Note: the PDK is modified. The flow below ran on IHP SG13G2 with a modified .lib file, in which the cells' delays, pin capacitances and power were randomly rescaled. The results are therefore not those of the original IHP SG13G2. The other PDK files (.lef, .gds, wire RC) are unchanged.

<file path="src/rtl/simd_alu_issue_ctrl.sv">
// -----------------------------------------------------------------------------
// simd_alu_issue_ctrl
//
// Command front end for the SIMD ALU. Accepted commands are registered onto the
// ALU inputs for exactly one cycle. Each command's tag travels alongside it
// through a tracking pipe that matches the ALU's fixed latency. When the tag
// leaves the pipe, the ALU result, the per-byte flags and the tag are written
// into an in-order response FIFO. A command is only accepted while the FIFO has
// room for every command still in flight, so an ALU result is never dropped.
//
// Ports
//   clk, rst                 clock, synchronous active-high reset
//   cmd_valid / cmd_ready    command handshake
//   cmd_opcode, cmd_a/b      opcode and operand vectors
//   cmd_tag                  tag returned with the result
//   alu_opcode, alu_a/b      registered drive into the ALU
//   alu_out, alu_ovf/udf     ALU result and per-byte flags
//   rsp_valid / rsp_ready    response handshake
//   rsp_data, rsp_ovf/udf    head-of-FIFO result and flags
//   rsp_tag                  head-of-FIFO tag
//   busy                     command in flight or response pending
// -----------------------------------------------------------------------------
module simd_alu_issue_ctrl #(
  parameter int SIMD_DATA_WIDTH = 256,
  parameter int SIMD_OPC_WIDTH  = 6,
  parameter logic [SIMD_OPC_WIDTH-1:0] OPC_NOP = '0,
  parameter int ALU_LAT         = 1,
  parameter int FIFO_DEPTH      = 4,
  parameter int TAG_W           = 4
) (
  input  logic                         clk,
  input  logic                         rst,
  input  logic                         cmd_valid,
  output logic                         cmd_ready,
  input  logic [SIMD_OPC_WIDTH-1:0]    cmd_opcode,
  input  logic [SIMD_DATA_WIDTH-1:0]   cmd_a,
  input  logic [SIMD_DATA_WIDTH-1:0]   cmd_b,
  input  logic [TAG_W-1:0]             cmd_tag,
  output logic [SIMD_OPC_WIDTH-1:0]    alu_opcode,
  output logic [SIMD_DATA_WIDTH-1:0]   alu_a,
  output logic [SIMD_DATA_WIDTH-1:0]   alu_b,
  input  logic [SIMD_DATA_WIDTH-1:0]   alu_out,
  input  logic [SIMD_DATA_WIDTH/8-1:0] alu_ovf,
  input  logic [SIMD_DATA_WIDTH/8-1:0] alu_udf,
  output logic                         rsp_valid,
  input  logic                         rsp_ready,
  output logic [SIMD_DATA_WIDTH-1:0]   rsp_data,
  output logic [SIMD_DATA_WIDTH/8-1:0] rsp_ovf,
  output logic [SIMD_DATA_WIDTH/8-1:0] rsp_udf,
  output logic [TAG_W-1:0]             rsp_tag,
  output logic                         busy
);

  localparam int FLAG_W  = SIMD_DATA_WIDTH / 8;
  localparam int STAGES  = ALU_LAT + 1;
  localparam int PTR_W   = $clog2(FIFO_DEPTH);
  localparam int CNT_W   = $clog2(FIFO_DEPTH + 1);
  localparam int INF_W   = $clog2(STAGES + 1);
  localparam int SUM_W   = $clog2(FIFO_DEPTH + STAGES + 1) + 1;
  localparam int ENTRY_W = SIMD_DATA_WIDTH + 2 * FLAG_W + TAG_W;

  // ---------------------------------------------------------------------------
  // Credit: FIFO occupancy plus in-flight commands must stay below the depth.
  // Both terms are registered, so a pop only frees credit one cycle later.
  // ---------------------------------------------------------------------------
  logic [STAGES-1:0] stage_valid_reg;
  logic [TAG_W-1:0]  stage_tag_reg [STAGES];
  logic [CNT_W-1:0]  fifo_count_reg;
  logic [INF_W-1:0]  inflight;
  logic [SUM_W-1:0]  occupancy;
  logic              accept;
  logic              push;
  logic              pop;
  logic              fifo_full;

  always_comb begin
    inflight = '0;
    for (int i = 0; i < STAGES; i++) begin
      inflight = inflight + INF_W'(stage_valid_reg[i]);
    end
  end

  assign occupancy = SUM_W'(fifo_count_reg) + SUM_W'(inflight);
  assign cmd_ready = !rst && (occupancy < SUM_W'(FIFO_DEPTH));
  assign accept    = cmd_valid && cmd_ready;
  assign push      = stage_valid_reg[STAGES-1];
  assign rsp_valid = (fifo_count_reg != '0);
  assign pop       = rsp_valid && rsp_ready;
  assign fifo_full = (fifo_count_reg == CNT_W'(FIFO_DEPTH));
  assign busy      = (inflight != '0) || (fifo_count_reg != '0);

  // ---------------------------------------------------------------------------
  // Issue register: an accepted command is shown to the ALU for one cycle,
  // every other cycle drives a NOP with zero operands.
  // ---------------------------------------------------------------------------
  always_ff @(posedge clk) begin
    if (rst || !accept) begin
      alu_opcode <= OPC_NOP;
      alu_a      <= '0;
      alu_b      <= '0;
    end else begin
      alu_opcode <= cmd_opcode;
      alu_a      <= cmd_a;
      alu_b      <= cmd_b;
    end
  end

  // ---------------------------------------------------------------------------
  // Tracking pipe: stage 0 holds the command currently on the ALU inputs; the
  // last stage lines up with the edge where its ALU result is valid.
  // ---------------------------------------------------------------------------
  always_ff @(posedge clk) begin
    if (rst) begin
      stage_valid_reg <= '0;
      for (int i = 0; i < STAGES; i++) begin
        stage_tag_reg[i] <= '0;
      end
    end else begin
      stage_valid_reg[0] <= accept;
      stage_tag_reg[0]   <= cmd_tag;
      for (int i = 1; i < STAGES; i++) begin
        stage_valid_reg[i] <= stage_valid_reg[i-1];
        stage_tag_reg[i]   <= stage_tag_reg[i-1];
      end
    end
  end

  // ---------------------------------------------------------------------------
  // Response FIFO. Storage is a plain array (no reset) written at wr_ptr.
  // head_reg is a registered copy of the oldest entry and drives rsp_*.
  // ---------------------------------------------------------------------------
  logic [ENTRY_W-1:0] fifo_mem [FIFO_DEPTH];
  logic [ENTRY_W-1:0] head_reg;
  logic [ENTRY_W-1:0] push_entry;
  logic [PTR_W-1:0]   wr_ptr_reg;
  logic [PTR_W-1:0]   rd_ptr_reg;
  logic [PTR_W-1:0]   rd_ptr_inc;

  assign push_entry = {alu_out, alu_ovf, alu_udf, stage_tag_reg[STAGES-1]};
  assign rd_ptr_inc = rd_ptr_reg + PTR_W'(1);

  always_ff @(posedge clk) begin
    if (push) begin
      fifo_mem[wr_ptr_reg] <= push_entry;
    end
  end

  // The next head normally comes from the array at rd_ptr+1. When the FIFO
  // holds a single entry, the next head is the one being pushed on this very
  // edge and is not in the array yet, so it is taken straight from the push.
  always_ff @(posedge clk) begin
    if (rst) begin
      head_reg <= '0;
    end else if (pop) begin
      if (fifo_count_reg == CNT_W'(1)) begin
        if (push) begin
          head_reg <= push_entry;
        end
      end else begin
        head_reg <= fifo_mem[rd_ptr_inc];
      end
    end else if (push && (fifo_count_reg == '0)) begin
      head_reg <= push_entry;
    end
  end

  always_ff @(posedge clk) begin
    if (rst) begin
      wr_ptr_reg     <= '0;
      rd_ptr_reg     <= '0;
      fifo_count_reg <= '0;
    end else begin
      if (push) begin
        wr_ptr_reg <= wr_ptr_reg + PTR_W'(1);
      end
      if (pop) begin
        rd_ptr_reg <= rd_ptr_inc;
      end
      if (push && !pop) begin
        fifo_count_reg <= fifo_count_reg + CNT_W'(1);
      end else if (!push && pop) begin
        fifo_count_reg <= fifo_count_reg - CNT_W'(1);
      end
    end
  end

  assign rsp_data = head_reg[ENTRY_W-1 -: SIMD_DATA_WIDTH];
  assign rsp_ovf  = head_reg[TAG_W + 2*FLAG_W - 1 -: FLAG_W];
  assign rsp_udf  = head_reg[TAG_W + FLAG_W - 1 -: FLAG_W];
  assign rsp_tag  = head_reg[TAG_W-1:0];

  // The credit scheme makes a push into a full FIFO (without a matching pop)
  // unreachable; this catches any regression of that guarantee.
  push_while_full_check: assert property (@(posedge clk) disable iff (rst)
    !(push && fifo_full && !pop));

endmodule

</file>
<file path="config.mk">
export PLATFORM = ihp-sg13g2
export DESIGN_NAME = simd_alu_issue_ctrl
export DESIGN_NICKNAME = d
export VERILOG_FILES = /design/src/rtl/simd_alu_issue_ctrl.sv
export SDC_FILE = /design/constraint.sdc
export NUM_CORES = 2
export LEC_CHECK = 0
export BUFFER_PORTS_ARGS = -buffer_cell sg13g2_buf_2
export CAP_MARGIN = 40
export CORE_UTILIZATION = 50
export DETAILED_ROUTE_END_ITERATION = 7
export LIB_FILES = /design/modified/sg13g2_stdcell_typ_1p20V_25C.lib
export PLACE_DENSITY = 0.76
export SYNTH_ARGS = -nofsm -noshare
export SYNTH_HDL_FRONTEND = slang
export SYNTH_SLANG_ARGS = --single-unit
</file>
<file path="constraint.sdc">
create_clock -name clk -period 6.63 [get_ports clk]
set_clock_uncertainty 0.15 [all_clocks]
set_input_delay 1.326 -clock clk [delete_from_list [all_inputs] [get_ports clk]]
set_output_delay 1.326 -clock clk [all_outputs]
set_load 0.01 [all_outputs]
</file>
<file path="ihp-sg13g2_excerpts/config.mk">
# Excerpt of ihp-sg13g2/config.mk
# A value set with ?= is a default, which the design's own settings replace.
export DONT_USE_CELLS += \
sg13g2_lgcp_1 \
sg13g2_sighold \
sg13g2_slgcp_1 \
sg13g2_dfrbp_2
export IO_PLACER_V ?= Metal2
export IO_PLACER_H ?= Metal3
export MIN_ROUTING_LAYER    ?= Metal2
export MAX_ROUTING_LAYER    ?= Metal5
</file>
<file path="ihp-sg13g2_excerpts/tech.lef">
# Excerpt of ihp-sg13g2/lef/sg13g2_tech.lef
LAYER Metal1
  TYPE ROUTING ;
  DIRECTION HORIZONTAL ;
  PITCH 0.42 ;
  WIDTH 0.16 ;
END Metal1
LAYER Metal2
  TYPE ROUTING ;
  DIRECTION VERTICAL ;
  PITCH 0.48 ;
  WIDTH 0.20 ;
END Metal2
LAYER Metal3
  TYPE ROUTING ;
  DIRECTION HORIZONTAL ;
  PITCH 0.42 ;
  WIDTH 0.20 ;
END Metal3
LAYER Metal4
  TYPE ROUTING ;
  DIRECTION VERTICAL ;
  PITCH 0.48 ;
  WIDTH 0.20 ;
END Metal4
LAYER Metal5
  TYPE ROUTING ;
  DIRECTION HORIZONTAL ;
  PITCH 0.42 ;
  WIDTH 0.20 ;
END Metal5
# Excerpt of ihp-sg13g2/lef/sg13g2_stdcell.lef
SITE CoreSite
  CLASS CORE ;
  SIZE 0.48 BY 3.78 ;
END CoreSite
</file>
<file path="ihp-sg13g2_excerpts/setRC.tcl">
# Excerpt of ihp-sg13g2/setRC.tcl
# kohm/um and pF/um, for estimates until the routed wires are extracted.
set_layer_rc -layer Metal2 -resistance 2.53519E-03 -capacitance 1.69121E-04
set_layer_rc -layer Metal3 -resistance 1.54329E-03 -capacitance 1.82832E-04
set_layer_rc -layer Metal4 -resistance 6.31424E-04 -capacitance 1.66454E-04
set_layer_rc -layer Metal5 -resistance 6.84051E-04 -capacitance 8.57431E-05
set_wire_rc -signal -resistance 2.07259E-03 -capacitance 1.73072E-04
set_wire_rc -clock -resistance 2.48603E-03 -capacitance 1.44812E-04
</file>
<file path="ihp-sg13g2_excerpts/modified/cells.lib">
/* Modified .lib (not the original IHP SG13G2 values) */
/* Excerpt of the modified library that the flow read. Cells: for some kinds of gate, the type with
   the most instances after synthesis. Some cells of the worst setup path after layout are included.
   Delay tables are given for some arcs of that path, cut to the rows and columns near its slews and
   loads. Where several tables fit an arc's edges, the slowest sets its delay; tables that set no
   delay on this path are left out. Further tables are examples, with their first few index points
   only. Everything else is left out. */
/* /design/modified/sg13g2_stdcell_typ_1p20V_25C.lib (modified) */
library (sg13g2_stdcell_typ_1p20V_25C) {
  delay_model : table_lookup;
  capacitive_load_unit (1,pf);
  leakage_power_unit : "1pW";
  time_unit : "1ns";
  voltage_unit : "1V";
  input_threshold_pct_fall : 50;
  input_threshold_pct_rise : 50;
  nom_voltage : 1.2;
  output_threshold_pct_fall : 50;
  output_threshold_pct_rise : 50;
  slew_lower_threshold_pct_fall : 20;
  slew_lower_threshold_pct_rise : 20;
  slew_upper_threshold_pct_fall : 80;
  slew_upper_threshold_pct_rise : 80;
  power_lut_template (POWER_7x7ds1) {
    variable_1 : input_transition_time;
    variable_2 : total_output_net_capacitance;
  }
  lu_table_template (TIMING_DELAY_7x7ds1) {
    variable_1 : input_net_transition;
    variable_2 : total_output_net_capacitance;
  }
  power_lut_template (passive_POWER_7x1ds1) {
    variable_1 : input_transition_time;
  }
  cell (sg13g2_a21o_1) {
    area : 12.7008;
    cell_leakage_power : 98.1435;
    pin (X) {
      direction : "output";
      function : "((A1*A2)+B1)";
      max_capacitance : 0.3;
      timing () {
        related_pin : "A1";
        timing_sense : positive_unate;
        timing_type : combinational;
        cell_rise (TIMING_DELAY_7x7ds1) {
          index_1 ("0.0186, 0.0966, 0.174");
          index_2 ("0.001, 0.0234");
          values ( \
            "0.0936917, 0.175694", \
            "0.135306, 0.217452", \
            "0.164798, 0.248247" \
          );
        }
      }
    }
    pin (A1) {
      direction : "input";
      capacitance : 0.00356003;
    }
    pin (A2) {
      direction : "input";
      capacitance : 0.00367762;
    }
    pin (B1) {
      direction : "input";
      capacitance : 0.00344744;
    }
  }
  cell (sg13g2_and2_1) {
    area : 9.072;
    cell_leakage_power : 70.1811;
    pin (X) {
      direction : "output";
      function : "(A*B)";
      max_capacitance : 0.3;
      timing () {
        related_pin : "A";
        timing_sense : positive_unate;
        timing_type : combinational;
        cell_rise (TIMING_DELAY_7x7ds1) {
          index_1 ("0.0186, 0.0966");
          index_2 ("0.001, 0.0234");
          values ( \
            "0.0722643, 0.147239", \
            "0.107351, 0.183387" \
          );
        }
      }
    }
    pin (A) {
      direction : "input";
      capacitance : 0.00259341;
    }
    pin (B) {
      direction : "input";
      capacitance : 0.00258684;
    }
  }
  cell (sg13g2_buf_1) {
    area : 7.2576;
    cell_leakage_power : 57.3648;
    pin (X) {
      direction : "output";
      function : "A";
      max_capacitance : 0.3;
    }
    pin (A) {
      direction : "input";
      capacitance : 0.0026029;
    }
  }
  cell (sg13g2_buf_2) {
    area : 9.072;
    pin (X) {
      direction : "output";
      function : "A";
      max_capacitance : 0.6;
      timing () {
        related_pin : "A";
        timing_sense : positive_unate;
        timing_type : combinational;
        cell_fall (TIMING_DELAY_7x7ds1) {
          index_1 ("0.0186, 0.0966, 0.174");
          index_2 ("0.0468, 0.078");
          values ( \
            "0.187529, 0.24129", \
            "0.245028, 0.298919", \
            "0.284438, 0.338563" \
          );
        }
      }
    }
    pin (A) {
      direction : "input";
      capacitance : 0.00301215;
    }
  }
  cell (sg13g2_buf_8) {
    area : 23.5872;
    pin (X) {
      direction : "output";
      function : "A";
      max_capacitance : 2.4;
      timing () {
        related_pin : "A";
        timing_sense : positive_unate;
        timing_type : combinational;
        cell_fall (TIMING_DELAY_7x7ds1) {
          index_1 ("1.263, 2.5074");
          index_2 ("0.001, 0.1872, 0.312");
          values ( \
            "0.414364, 0.56323, 0.620825", \
            "0.531804, 0.71253, 0.778868" \
          );
        }
      }
    }
    pin (A) {
      direction : "input";
      capacitance : 0.00985065;
    }
  }
  cell (sg13g2_dfrbpq_1) {
    area : 48.9888;
    cell_leakage_power : 245.048;
    pin (Q) {
      direction : "output";
      function : "IQ";
      max_capacitance : 0.3;
      timing () {
        related_pin : "CLK";
        timing_sense : non_unate;
        timing_type : rising_edge;
        cell_rise (TIMING_DELAY_7x7ds1) {
          index_1 ("0.0186, 0.0966, 0.174");
          index_2 ("0.001, 0.0234, 0.039");
          values ( \
            "0.19539, 0.276945, 0.33109", \
            "0.242354, 0.324627, 0.378918", \
            "0.27444, 0.356563, 0.410839" \
          );
        }
      }
    }
    pin (CLK) {
      direction : "input";
      capacitance : 0.0025758;
      internal_power () {
        rise_power (passive_POWER_7x1ds1) {
          index_1 ("0.0186, 0.0966, 0.174");
          values ( \
            "0.00706995, 0.00682272, 0.00683962" \
          );
        }
      }
    }
    pin (D) {
      direction : "input";
      capacitance : 0.00132025;
    }
    pin (RESET_B) {
      direction : "input";
      capacitance : 0.00473059;
    }
    ff (IQ,IQN) {
      clear : "RESET_B'";
      clocked_on : "CLK";
      next_state : "D";
    }
  }
  cell (sg13g2_inv_1) {
    area : 5.4432;
    cell_leakage_power : 45.9923;
    pin (Y) {
      direction : "output";
      function : "!(A)";
      max_capacitance : 0.3;
      timing () {
        related_pin : "A";
        timing_sense : negative_unate;
        timing_type : combinational;
        cell_rise (TIMING_DELAY_7x7ds1) {
          index_1 ("0.0186, 0.0966");
          index_2 ("0.001, 0.0234, 0.039");
          values ( \
            "0.0242663, 0.100178, 0.151202", \
            "0.0470034, 0.150307, 0.203364" \
          );
        }
      }
    }
    pin (A) {
      direction : "input";
      capacitance : 0.00309685;
    }
  }
  cell (sg13g2_mux2_1) {
    area : 18.144;
    cell_leakage_power : 155.194;
    pin (X) {
      direction : "output";
      function : "(!S*A0)+(S*A1)";
      max_capacitance : 0.3;
      timing () {
        related_pin : "S";
        timing_sense : negative_unate;
        timing_type : combinational;
        when : "(A0 * !A1)";
        cell_rise (TIMING_DELAY_7x7ds1) {
          index_1 ("0.3294, 0.6408");
          index_2 ("0.001, 0.0234");
          values ( \
            "0.266617, 0.359592", \
            "0.321085, 0.414379" \
          );
        }
      }
      internal_power () {
        related_pin : "S";
        rise_power (POWER_7x7ds1) {
          index_1 ("0.0186, 0.0966, 0.174");
          index_2 ("0.001, 0.0234");
          values ( \
            "0.00889523, 0.00926822", \
            "0.00880572, 0.0091598", \
            "0.00877515, 0.00905984" \
          );
        }
      }
    }
    pin (A0) {
      direction : "input";
      capacitance : 0.00314202;
    }
    pin (A1) {
      direction : "input";
      capacitance : 0.00325961;
    }
    pin (S) {
      direction : "input";
      capacitance : 0.00570685;
    }
  }
  cell (sg13g2_nand2_1) {
    area : 7.2576;
    cell_leakage_power : 43.0602;
    pin (Y) {
      direction : "output";
      function : "!(A*B)";
      max_capacitance : 0.3;
    }
    pin (A) {
      direction : "input";
      capacitance : 0.00366513;
    }
    pin (B) {
      direction : "input";
      capacitance : 0.00378221;
    }
  }
  cell (sg13g2_nand3_1) {
    area : 9.072;
    pin (Y) {
      direction : "output";
      function : "!(A*B*C)";
      max_capacitance : 0.3;
      timing () {
        related_pin : "B";
        timing_sense : negative_unate;
        timing_type : combinational;
        cell_fall (TIMING_DELAY_7x7ds1) {
          index_1 ("0.3294, 0.6408");
          index_2 ("0.0648, 0.108");
          values ( \
            "1.16826, 1.69898", \
            "1.4144, 1.9699" \
          );
        }
      }
    }
    pin (A) {
      direction : "input";
      capacitance : 0.00365731;
    }
    pin (B) {
      direction : "input";
      capacitance : 0.00382205;
    }
    pin (C) {
      direction : "input";
      capacitance : 0.00378355;
    }
  }
  cell (sg13g2_nor2b_1) {
    area : 9.072;
    cell_leakage_power : 66.4316;
    pin (Y) {
      direction : "output";
      function : "!(A+!B_N)";
      max_capacitance : 0.3;
      timing () {
        related_pin : "A";
        timing_sense : negative_unate;
        timing_type : combinational;
        cell_rise (TIMING_DELAY_7x7ds1) {
          index_1 ("0.0186, 0.0966, 0.174");
          index_2 ("0.001, 0.0234");
          values ( \
            "0.0392074, 0.186578", \
            "0.0646621, 0.22573", \
            "0.0783841, 0.26285" \
          );
        }
      }
    }
    pin (A) {
      direction : "input";
      capacitance : 0.00330353;
    }
    pin (B_N) {
      direction : "input";
      capacitance : 0.0025605;
    }
  }
  cell (sg13g2_o21ai_1) {
    area : 9.072;
    cell_leakage_power : 69.652;
    pin (Y) {
      direction : "output";
      function : "!((A1+A2)*B1)";
      max_capacitance : 0.3;
      timing () {
        related_pin : "A1";
        timing_sense : negative_unate;
        timing_type : combinational;
        cell_rise (TIMING_DELAY_7x7ds1) {
          index_1 ("0.0186, 0.0966, 0.174");
          index_2 ("0.001, 0.0234, 0.039");
          values ( \
            "0.100262, 0.33544, 0.496476", \
            "0.143022, 0.384048, 0.545508", \
            "0.170826, 0.425647, 0.587699" \
          );
        }
      }
      internal_power () {
        related_pin : "B1";
        rise_power (POWER_7x7ds1) {
          index_1 ("0.0186, 0.0966");
          index_2 ("0.001, 0.0234");
          values ( \
            "0.000897593, 0.00116979", \
            "0.000816306, 0.00104469" \
          );
        }
      }
    }
    pin (A1) {
      direction : "input";
      capacitance : 0.00374242;
    }
    pin (A2) {
      direction : "input";
      capacitance : 0.00370807;
    }
    pin (B1) {
      direction : "input";
      capacitance : 0.00356269;
    }
  }
  cell (sg13g2_or3_1) {
    area : 12.7008;
    cell_leakage_power : 99.9769;
    pin (X) {
      direction : "output";
      function : "(A+B+C)";
      max_capacitance : 0.3;
      timing () {
        related_pin : "A";
        timing_sense : positive_unate;
        timing_type : combinational;
        cell_rise (TIMING_DELAY_7x7ds1) {
          index_1 ("0.0186, 0.0966");
          index_2 ("0.001, 0.0234, 0.039");
          values ( \
            "0.130404, 0.267038, 0.355332", \
            "0.212993, 0.350424, 0.438637" \
          );
        }
      }
    }
    pin (A) {
      direction : "input";
      capacitance : 0.00298336;
    }
    pin (B) {
      direction : "input";
      capacitance : 0.00290677;
    }
    pin (C) {
      direction : "input";
      capacitance : 0.00276354;
    }
  }
  cell (sg13g2_tiehi) {
    area : 7.2576;
    cell_leakage_power : 48.1949;
    pin (L_HI) {
      direction : "output";
      function : "1";
    }
  }
  cell (sg13g2_xnor2_1) {
    area : 14.5152;
    cell_leakage_power : 163.604;
    pin (Y) {
      direction : "output";
      function : "!(A^B)";
      max_capacitance : 0.3;
      timing () {
        related_pin : "A";
        timing_sense : non_unate;
        timing_type : combinational;
        cell_rise (TIMING_DELAY_7x7ds1) {
          index_1 ("0.0186, 0.0966, 0.174");
          index_2 ("0.001, 0.0234");
          values ( \
            "0.0745227, 0.255389", \
            "0.112255, 0.299459", \
            "0.135695, 0.337523" \
          );
        }
      }
    }
    pin (A) {
      direction : "input";
      capacitance : 0.00697102;
    }
    pin (B) {
      direction : "input";
      capacitance : 0.0063095;
    }
  }
}
</file>
The following results are with the modified .lib, not the original.
==> After elaboration in Yosys (flattened, before gate mapping) <==
Memory sizes are Yosys's and may differ from the RTL's.
Cells that the tools add are included.
Widths: inputs -> output; s select.
{ "totals": {"reg_bits": 851, "mem_bits_rw": 1304, "inputBits": 846, "out_inout_bits": 845, "wordCells": 52, "n_memories": 2} }
{ "mem_list": {"columns": ["name", "depth", "word_bits", "rd", "rd_clocked_by_memory_dff", "wr", "line_no", "source"], "rows": [
  ["fifo_mem", 4, 324, 1, 0, 1, "132", "logic [ENTRY_W-1:0] fifo_mem [FIFO_DEPTH];"],
  ["stage_tag_reg", 2, 4, 2, 0, 2, "67", "logic [TAG_W-1:0] stage_tag_reg [STAGES];"]
]} }
{ "classes": {"add_sub_neg": 6, "magnitude_cmp": 1, "n_eq_ne": 2, "n_mux": 13, "n_bitwise": 2, "n_reduce_logical": 18} }
{ "op_table": {"columns": ["operator", "count"], "rows": [
  ["$mux 324", 4],
  ["$mux 4", 2],
  ["$logic_and 1x1->1", 6],
  ["$mux 3", 2],
  ["$reduce_bool 2->1", 3],
  ["$mux 1", 5],
  ["$add 2x1->2 const B", 2],
  ["$add 3x2->4", 1],
  ["$logic_not 1->1", 4],
  ["$lt 4x3->1 const B", 1],
  ["$add 3x1->3 const B", 1],
  ["$eq 3x1->1 const B", 1],
  ["$logic_not 3->1", 1],
  ["$ne 3x3->1 const B", 1],
  ["$reduce_bool 3->1", 1],
  ["$sub 3x1->3 const B", 1],
  ["$add 1x1->2", 1],
  ["$logic_or 1x1->1", 2],
  ["$or 1x1->1", 2],
  ["$reduce_and 2->1", 1]
]} }

==> Depth between registers and ports, before layout <==
{ "logic_depth": {"depth_word": 7, "mapped_depth": 9, "mapped_depth_nobuf": 4} }

==> Worst setup path before layout <==
Ideal clock, no wire load.
{ "synth_path": {"path_type": "input-to-output", "from": "input port rst", "to": "output port cmd_ready", "t_arrival_ns": 1.647, "required_ns": 5.154, "setup_slack_ns": 3.507, "path_stages": 2, "n_path_buf": 0, "path_cell_list": "or2_1 -> nor2_1"} }
{ "synth_via": {"elab_chain_len": 2} }
{ "synth_lines": {"columns": ["element", "line_no", "source"], "rows": [
  ["start: declaration", "32", "input logic rst,"],
  ["$logic_not 1->1", "84", "assign cmd_ready = !rst && (occupancy < SUM_W'(FIFO_DEPTH));"],
  ["$logic_and 1x1->1", "84", null],
  ["end: declaration", "34", "output logic cmd_ready,"]
]} }
Every way passes these cells.

==> Worst setup path after layout <==
{ "layout_path": {"from": "register stage_valid_reg[1]", "to": "memory fifo_mem[2][44] (netlist name)"} }
{ "layout_via": {"elab_chain_len": 2} }
{ "layout_lines": {"columns": ["element", "line_no", "source"], "rows": [
  ["start: declaration", "66", "logic [STAGES-1:0] stage_valid_reg;"],
  ["start signal: indexed assignment", "122", "stage_valid_reg[i] <= stage_valid_reg[i-1];"],
  ["$mux 1", "143", "if (push) begin"],
  ["$mux 1 (implied by the code)", "144", "fifo_mem[wr_ptr_reg] <= push_entry;"],
  ["end: declaration", "132", null]
]} }
Every way passes these cells.

==> Use of the excerpt's cells after synthesis <==
{ "synth_cells_by_type": {"columns": ["cell_type", "count", "total_area_um2"], "rows": [
  ["dfrbpq_1", 2155, 105570.9],
  ["mux2_1", 1946, 35308.2],
  ["o21ai_1", 976, 8854.3],
  ["and2_1", 518, 4699.3],
  ["buf_1", 455, 3302.2],
  ["nand2_1", 327, 2373.2],
  ["a21o_1", 325, 4127.8],
  ["buf_2", 193, 1750.9],
  ["buf_8", 23, 542.5],
  ["nor2b_1", 11, 99.8],
  ["inv_1", 5, 27.2],
  ["nand3_1", 4, 36.3],
  ["xnor2_1", 3, 43.5],
  ["or3_1", 2, 25.4],
  ["tiehi", 1, 7.3],
  ["other types (14)", 193, 3761.3],
  ["all cells", 7137, 170530.0]
]} }

==> Worst setup path after layout, arc by arc <==
Extracted parasitics: loads include the wires, and delays are computed at the effective capacitance, not at the whole load.
{ "layout_launch": {"path_type": "reg-to-reg", "launch_clock_arrival_ns": 0.7987} }
{ "layout_path_arcs": {"columns": ["cell_type", "pins", "edges", "input_wire_delay_ns", "input_transition_ns", "fanout", "load_pF", "cell_delay_ns"], "rows": [
  ["dfrbpq_1", "CLK to Q", "rise to rise", 0.0000, 0.0386, 5, 0.0227, 0.2866],
  ["buf_1", "A to X", "rise to rise", 0.0002, 0.1235, 8, 0.0660, 0.4202],
  ["nand3_1", "B to Y", "rise to fall", 0.0010, 0.4166, 6, 0.0936, 1.5887],
  ["buf_8", "A to X", "fall to fall", 0.0050, 1.6149, 8, 0.1088, 0.5362],
  ["buf_2", "A to X", "fall to fall", 0.0034, 0.1544, 6, 0.0525, 0.2836],
  ["buf_1", "A to X", "fall to fall", 0.0013, 0.1388, 7, 0.0657, 0.3783],
  ["buf_1", "A to X", "fall to fall", 0.0023, 0.3165, 8, 0.0697, 0.4508],
  ["mux2_1", "S to X", "fall to rise", 0.0007, 0.3369, 1, 0.0058, 0.2878]
]} }
{ "layout_capture": {"t_arrival_ns": 5.0448, "required_ns": 7.1228, "setup_slack_ns": 2.0781} }

The following results are with the modified .lib, not the original.
==> run_results.csv <==
group,metric,value,unit
run_status,status,"complete, but fails checks",
run_status,violations,"max-fanout violations",
logic_synthesis,yosysSeqAreaShare,0.619,
routing,postRouteAntennaNets,0,
final_layout,drive_gt1_frac,0.189,
sta,setup_violations,0,
worst_setup_path,cp_slowest_stage_delay,1.59,ns
logic_synthesis,synth_xor_area_frac,0.000340,
routing,wl_metal3,189000,um
logic_synthesis,ys_types,29,
logic_synthesis,synth.avg_cell_area,23.9,um^2
place,portBuffers,1690,
sta,fin_crit_sh,0.687,
die,num_io_pins,1691,
sta,final_max_slew_viol_count,0,
logic_synthesis,synth_compound_area_frac,0.0765,
routing,wl_metal4,34100,um
pwr,peakVddDrop,2.77,mV
sta,drv_fanout,1,
worst_setup_path,setup.worst_path.start,"stage_valid_reg[1]",
global_route,antenna_found_initial,41,
routing,vias,67500,
global_route,grt_pass1_vias,68700,
sta,finalHoldViolations,0,
routing,first_pass_iters,7,
logic_synthesis,synth.area.top_cells,"dfrbpq_1 (62%), mux2_1 (21%), o21ai_1 (5.2%)",
logic_synthesis,ys_seq_elements,2155,
cts,cts_sinks,2155,
worst_setup_path,cp_slowest_cell,"nand3_1",
logic_synthesis,synth_comb_area_leader,"multiplexers",
cts,cts_tree,"done",
logic_synthesis,yosysWarnings,1,
routing,wl_per_cell,40.8,um
sta,final.min_clock_period,4.55,ns
worst_setup_path,cp-endpoint,"fifo_mem[2][44]",
worst_setup_path,r2r_slack,2.08,ns
die,rows,154,
routing,drt_wl_total,461000,um
place,gp_congestion,0.623,
die,die_w,619,um
logic_synthesis,yosys.area.top_type,"dfrbpq_1",
sta,slew_headroom,0.242,
sta,tns,0,ns
cts,cts-root-buf,"buf_16",
logic_synthesis,synthSimpleGateAreaFrac,0.0435,
worst_setup_path,crit_required,7.12,ns
cts,cts_buffers,351,
die,core,340000,um^2
final_layout,fin_area,216000,um^2
final_layout,largest_reg_flops,1296,
pwr,powerDensity,109,nW/um^2
routing,drtIter0Drc,5506,
cts,h-tree-depth,6,
routing,vias_per_cell,5.97,
place,placed_area,198000,um^2
logic_synthesis,synth_top_area_share,0.619,
sta,fmax,220,MHz
final_layout,final_nets,12100,
worst_setup_path,cp_num_cells,7,
worst_setup_path,worstPathBufferInverterCount,5,
sta,rsz0062_at_grt,"false",
worst_setup_path,path_class,"flip-flop to flip-flop",
logic_synthesis,synthCells,7137,
worst_setup_path,timing.rr.end,"fifo_mem[2][44]",
die,num_tap_cells,0,
routing,drc_errors,0,
cts,clk_pin_slew,0.04,ns
worst_setup_path,cp-start-kind,"flip-flop",
global_route,grt_max_degree,17,
cts,cts_max_path_buffers,4,
worst_setup_path,crit_top_cell,"buf_1",
worst_setup_path,r2r_start,"stage_valid_reg[1]",
worst_setup_path,critPathMaxFanout,8,
global_route,grt_pass1_wl,625000,um
die,die_h,619,um
routing,drt-metal2-wl,236000,um
cts,ctsResizeCount,0,
worst_setup_path,endpoint_kind,"flip-flop",
cts,holdBufCountCts,0,
cts,cts_setup_buffers,0,
place,dp_hpwl,372000,um
job,cap_violations,0,
global_route,grt_usage,0.147,
hold_path,worst_hold_path_type,"flip-flop to flip-flop",
worst_setup_path,cp.arrival,5.04,ns
sta,max_slew.worst_pin.slew,1.90,ns
die,start_util,0.502,
final_layout,fillCellCount,15400,
worst_setup_path,path_cells,"buf_1 -> nand3_1 -> buf_8 -> buf_2 -> buf_1 -> buf_1 -> mux2_1",
logic_synthesis,syn_area,171000,um^2
global_route,grt_overflow_total,0,
routing,routed.top_layer,"Metal5",
worst_setup_path,rr_worst_depth,7,
die,dieArea,383000,um^2
logic_synthesis,synth_mux_area_frac,0.207,
final_layout,syn_to_final_growth,26.7,%
pwr,leakage,7.04,uW
worst_setup_path,crit_family,"buffers and inverters",
cts,clkLatencyLatePin,0.80,ns
-- cell usage after synthesis, drive strengths merged --
| cell | n |
|---|---|
| xor2 | 1 |
| a21oi | 5 |
| nor4 | 2 |
| nand3b | 1 |
| nand3 | 4 |
| tiehi | 1 |
| a221oi | 1 |
| nand2 | 327 |
| or2 | 3 |
| nor2 | 8 |
| o21ai | 976 |
| dfrbpq | 2155 |
| and2 | 518 |
| nand2b | 1 |
| nor2b | 11 |
| a21o | 325 |
| inv | 5 |
| buf | 838 |
| or3 | 2 |
| nor3 | 2 |
| xnor2 | 3 |
| mux2 | 1946 |
| and4 | 2 |
-- routing by layer --
layer,GRT usage,vias up
Metal5,0.000522,-
Metal4,0.0260,255
Metal3,0.215,2505
Metal2,0.359,32300
Metal1,-,32400
-- worst min path at each step --
stage / from / endpoint / slack [ns] / cells past startpoint
after CTS: stage_tag_reg[0][3] / stage_tag_reg[0][7] / 0.17 / 1
after global placement: stage_tag_reg[0][2] / stage_tag_reg[0][6] / 0.16 / 1
after global routing: stage_tag_reg[0][3] / stage_tag_reg[0][7] / 0.18 / 1
after detailed placement: stage_tag_reg[0][3] / stage_tag_reg[0][7] / 0.16 / 1
final: stage_tag_reg[0][3] / stage_tag_reg[0][7] / 0.17 / 1
after floorplan: stage_tag_reg[0][0] / stage_tag_reg[0][4] / 0.15 / 1
-- kinds of logic (layout without fill, tap and decap cells) --
group,Yosys count,after routing
AOI/OAI and AO/OA,1307,1307
xor gates and xnor gates,4,4
buffers and inverters,843,2845
DFF,2155,2155
muxes,1946,1946
other,1,2171
and+or+nand+nor,881,881
-- per-stage QoR --
stage	worst slack, ns	instances	hold slack (ns)	power, uW	utilization
2_1_floorplan	3.51	9291	0.154	14200	-
3_3_place_gp	1.59	10900	0.156	14900	0.583
3_5_place_dp	1.74	10900	0.158	15000	0.583
4_1_cts	1.77	11300	0.171	23600	0.636
5_1_grt	1.54	11300	0.182	24400	0.636
6_report	2.08	11300	0.170	23600	0.636
-- worst reg2reg max path, stage delays in order, from the launching register on --
cell      delay (ns)
dfrbpq_1        0.29
buf_1           0.42
nand3_1         1.59
buf_8           0.54
buf_2           0.29
buf_1           0.38
buf_1           0.45
mux2_1          0.29
-- cell type report --
type / instances / area [um^2] / area share
Clock inverter: 1 / 10.9 / 0.0000504
Multi-Input combinational cell: 4138 / 55800 / 0.258
Tie cell: 2155 / 15600 / 0.0724
Clock buffer: 393 / 17800 / 0.0825
Antenna cell: 16 / 87.1 / 0.000403
Timing Repair Buffer: 2446 / 21000 / 0.0974
Sequential cell: 2155 / 106000 / 0.489
Inverter: 5 / 27.2 / 0.000126
-- placed cells by master, fill, tap and decap left out, types with 5 or more instances in the layout --
| cell | synthesis | routed |
|---|---|---|
| and2_1 | 518 | 518 |
| mux2_1 | 1946 | 1946 |
| buf_4 | 132 | 6 |
| buf_1 | 455 | 707 |
| inv_1 | 5 | 5 |
| buf_2 | 193 | 1726 |
| tiehi | 1 | 2155 |
| buf_8 | 23 | 7 |
| antennanp | 0 | 16 |
| nor2_1 | 8 | 8 |
| buf_16 | 35 | 393 |
| nor2b_1 | 11 | 11 |
| o21ai_1 | 976 | 976 |
| a21o_1 | 325 | 325 |
| dfrbpq_1 | 2155 | 2155 |
| nand2_1 | 327 | 327 |
-- where the power goes --
part,switching [uW],internal [uW],total [uW]
Sequential,534,12200,12800
Clock,4310,4370,8690
Combinational,1090,1080,2170
Note: power is estimated with default switching activity, not from simulation.
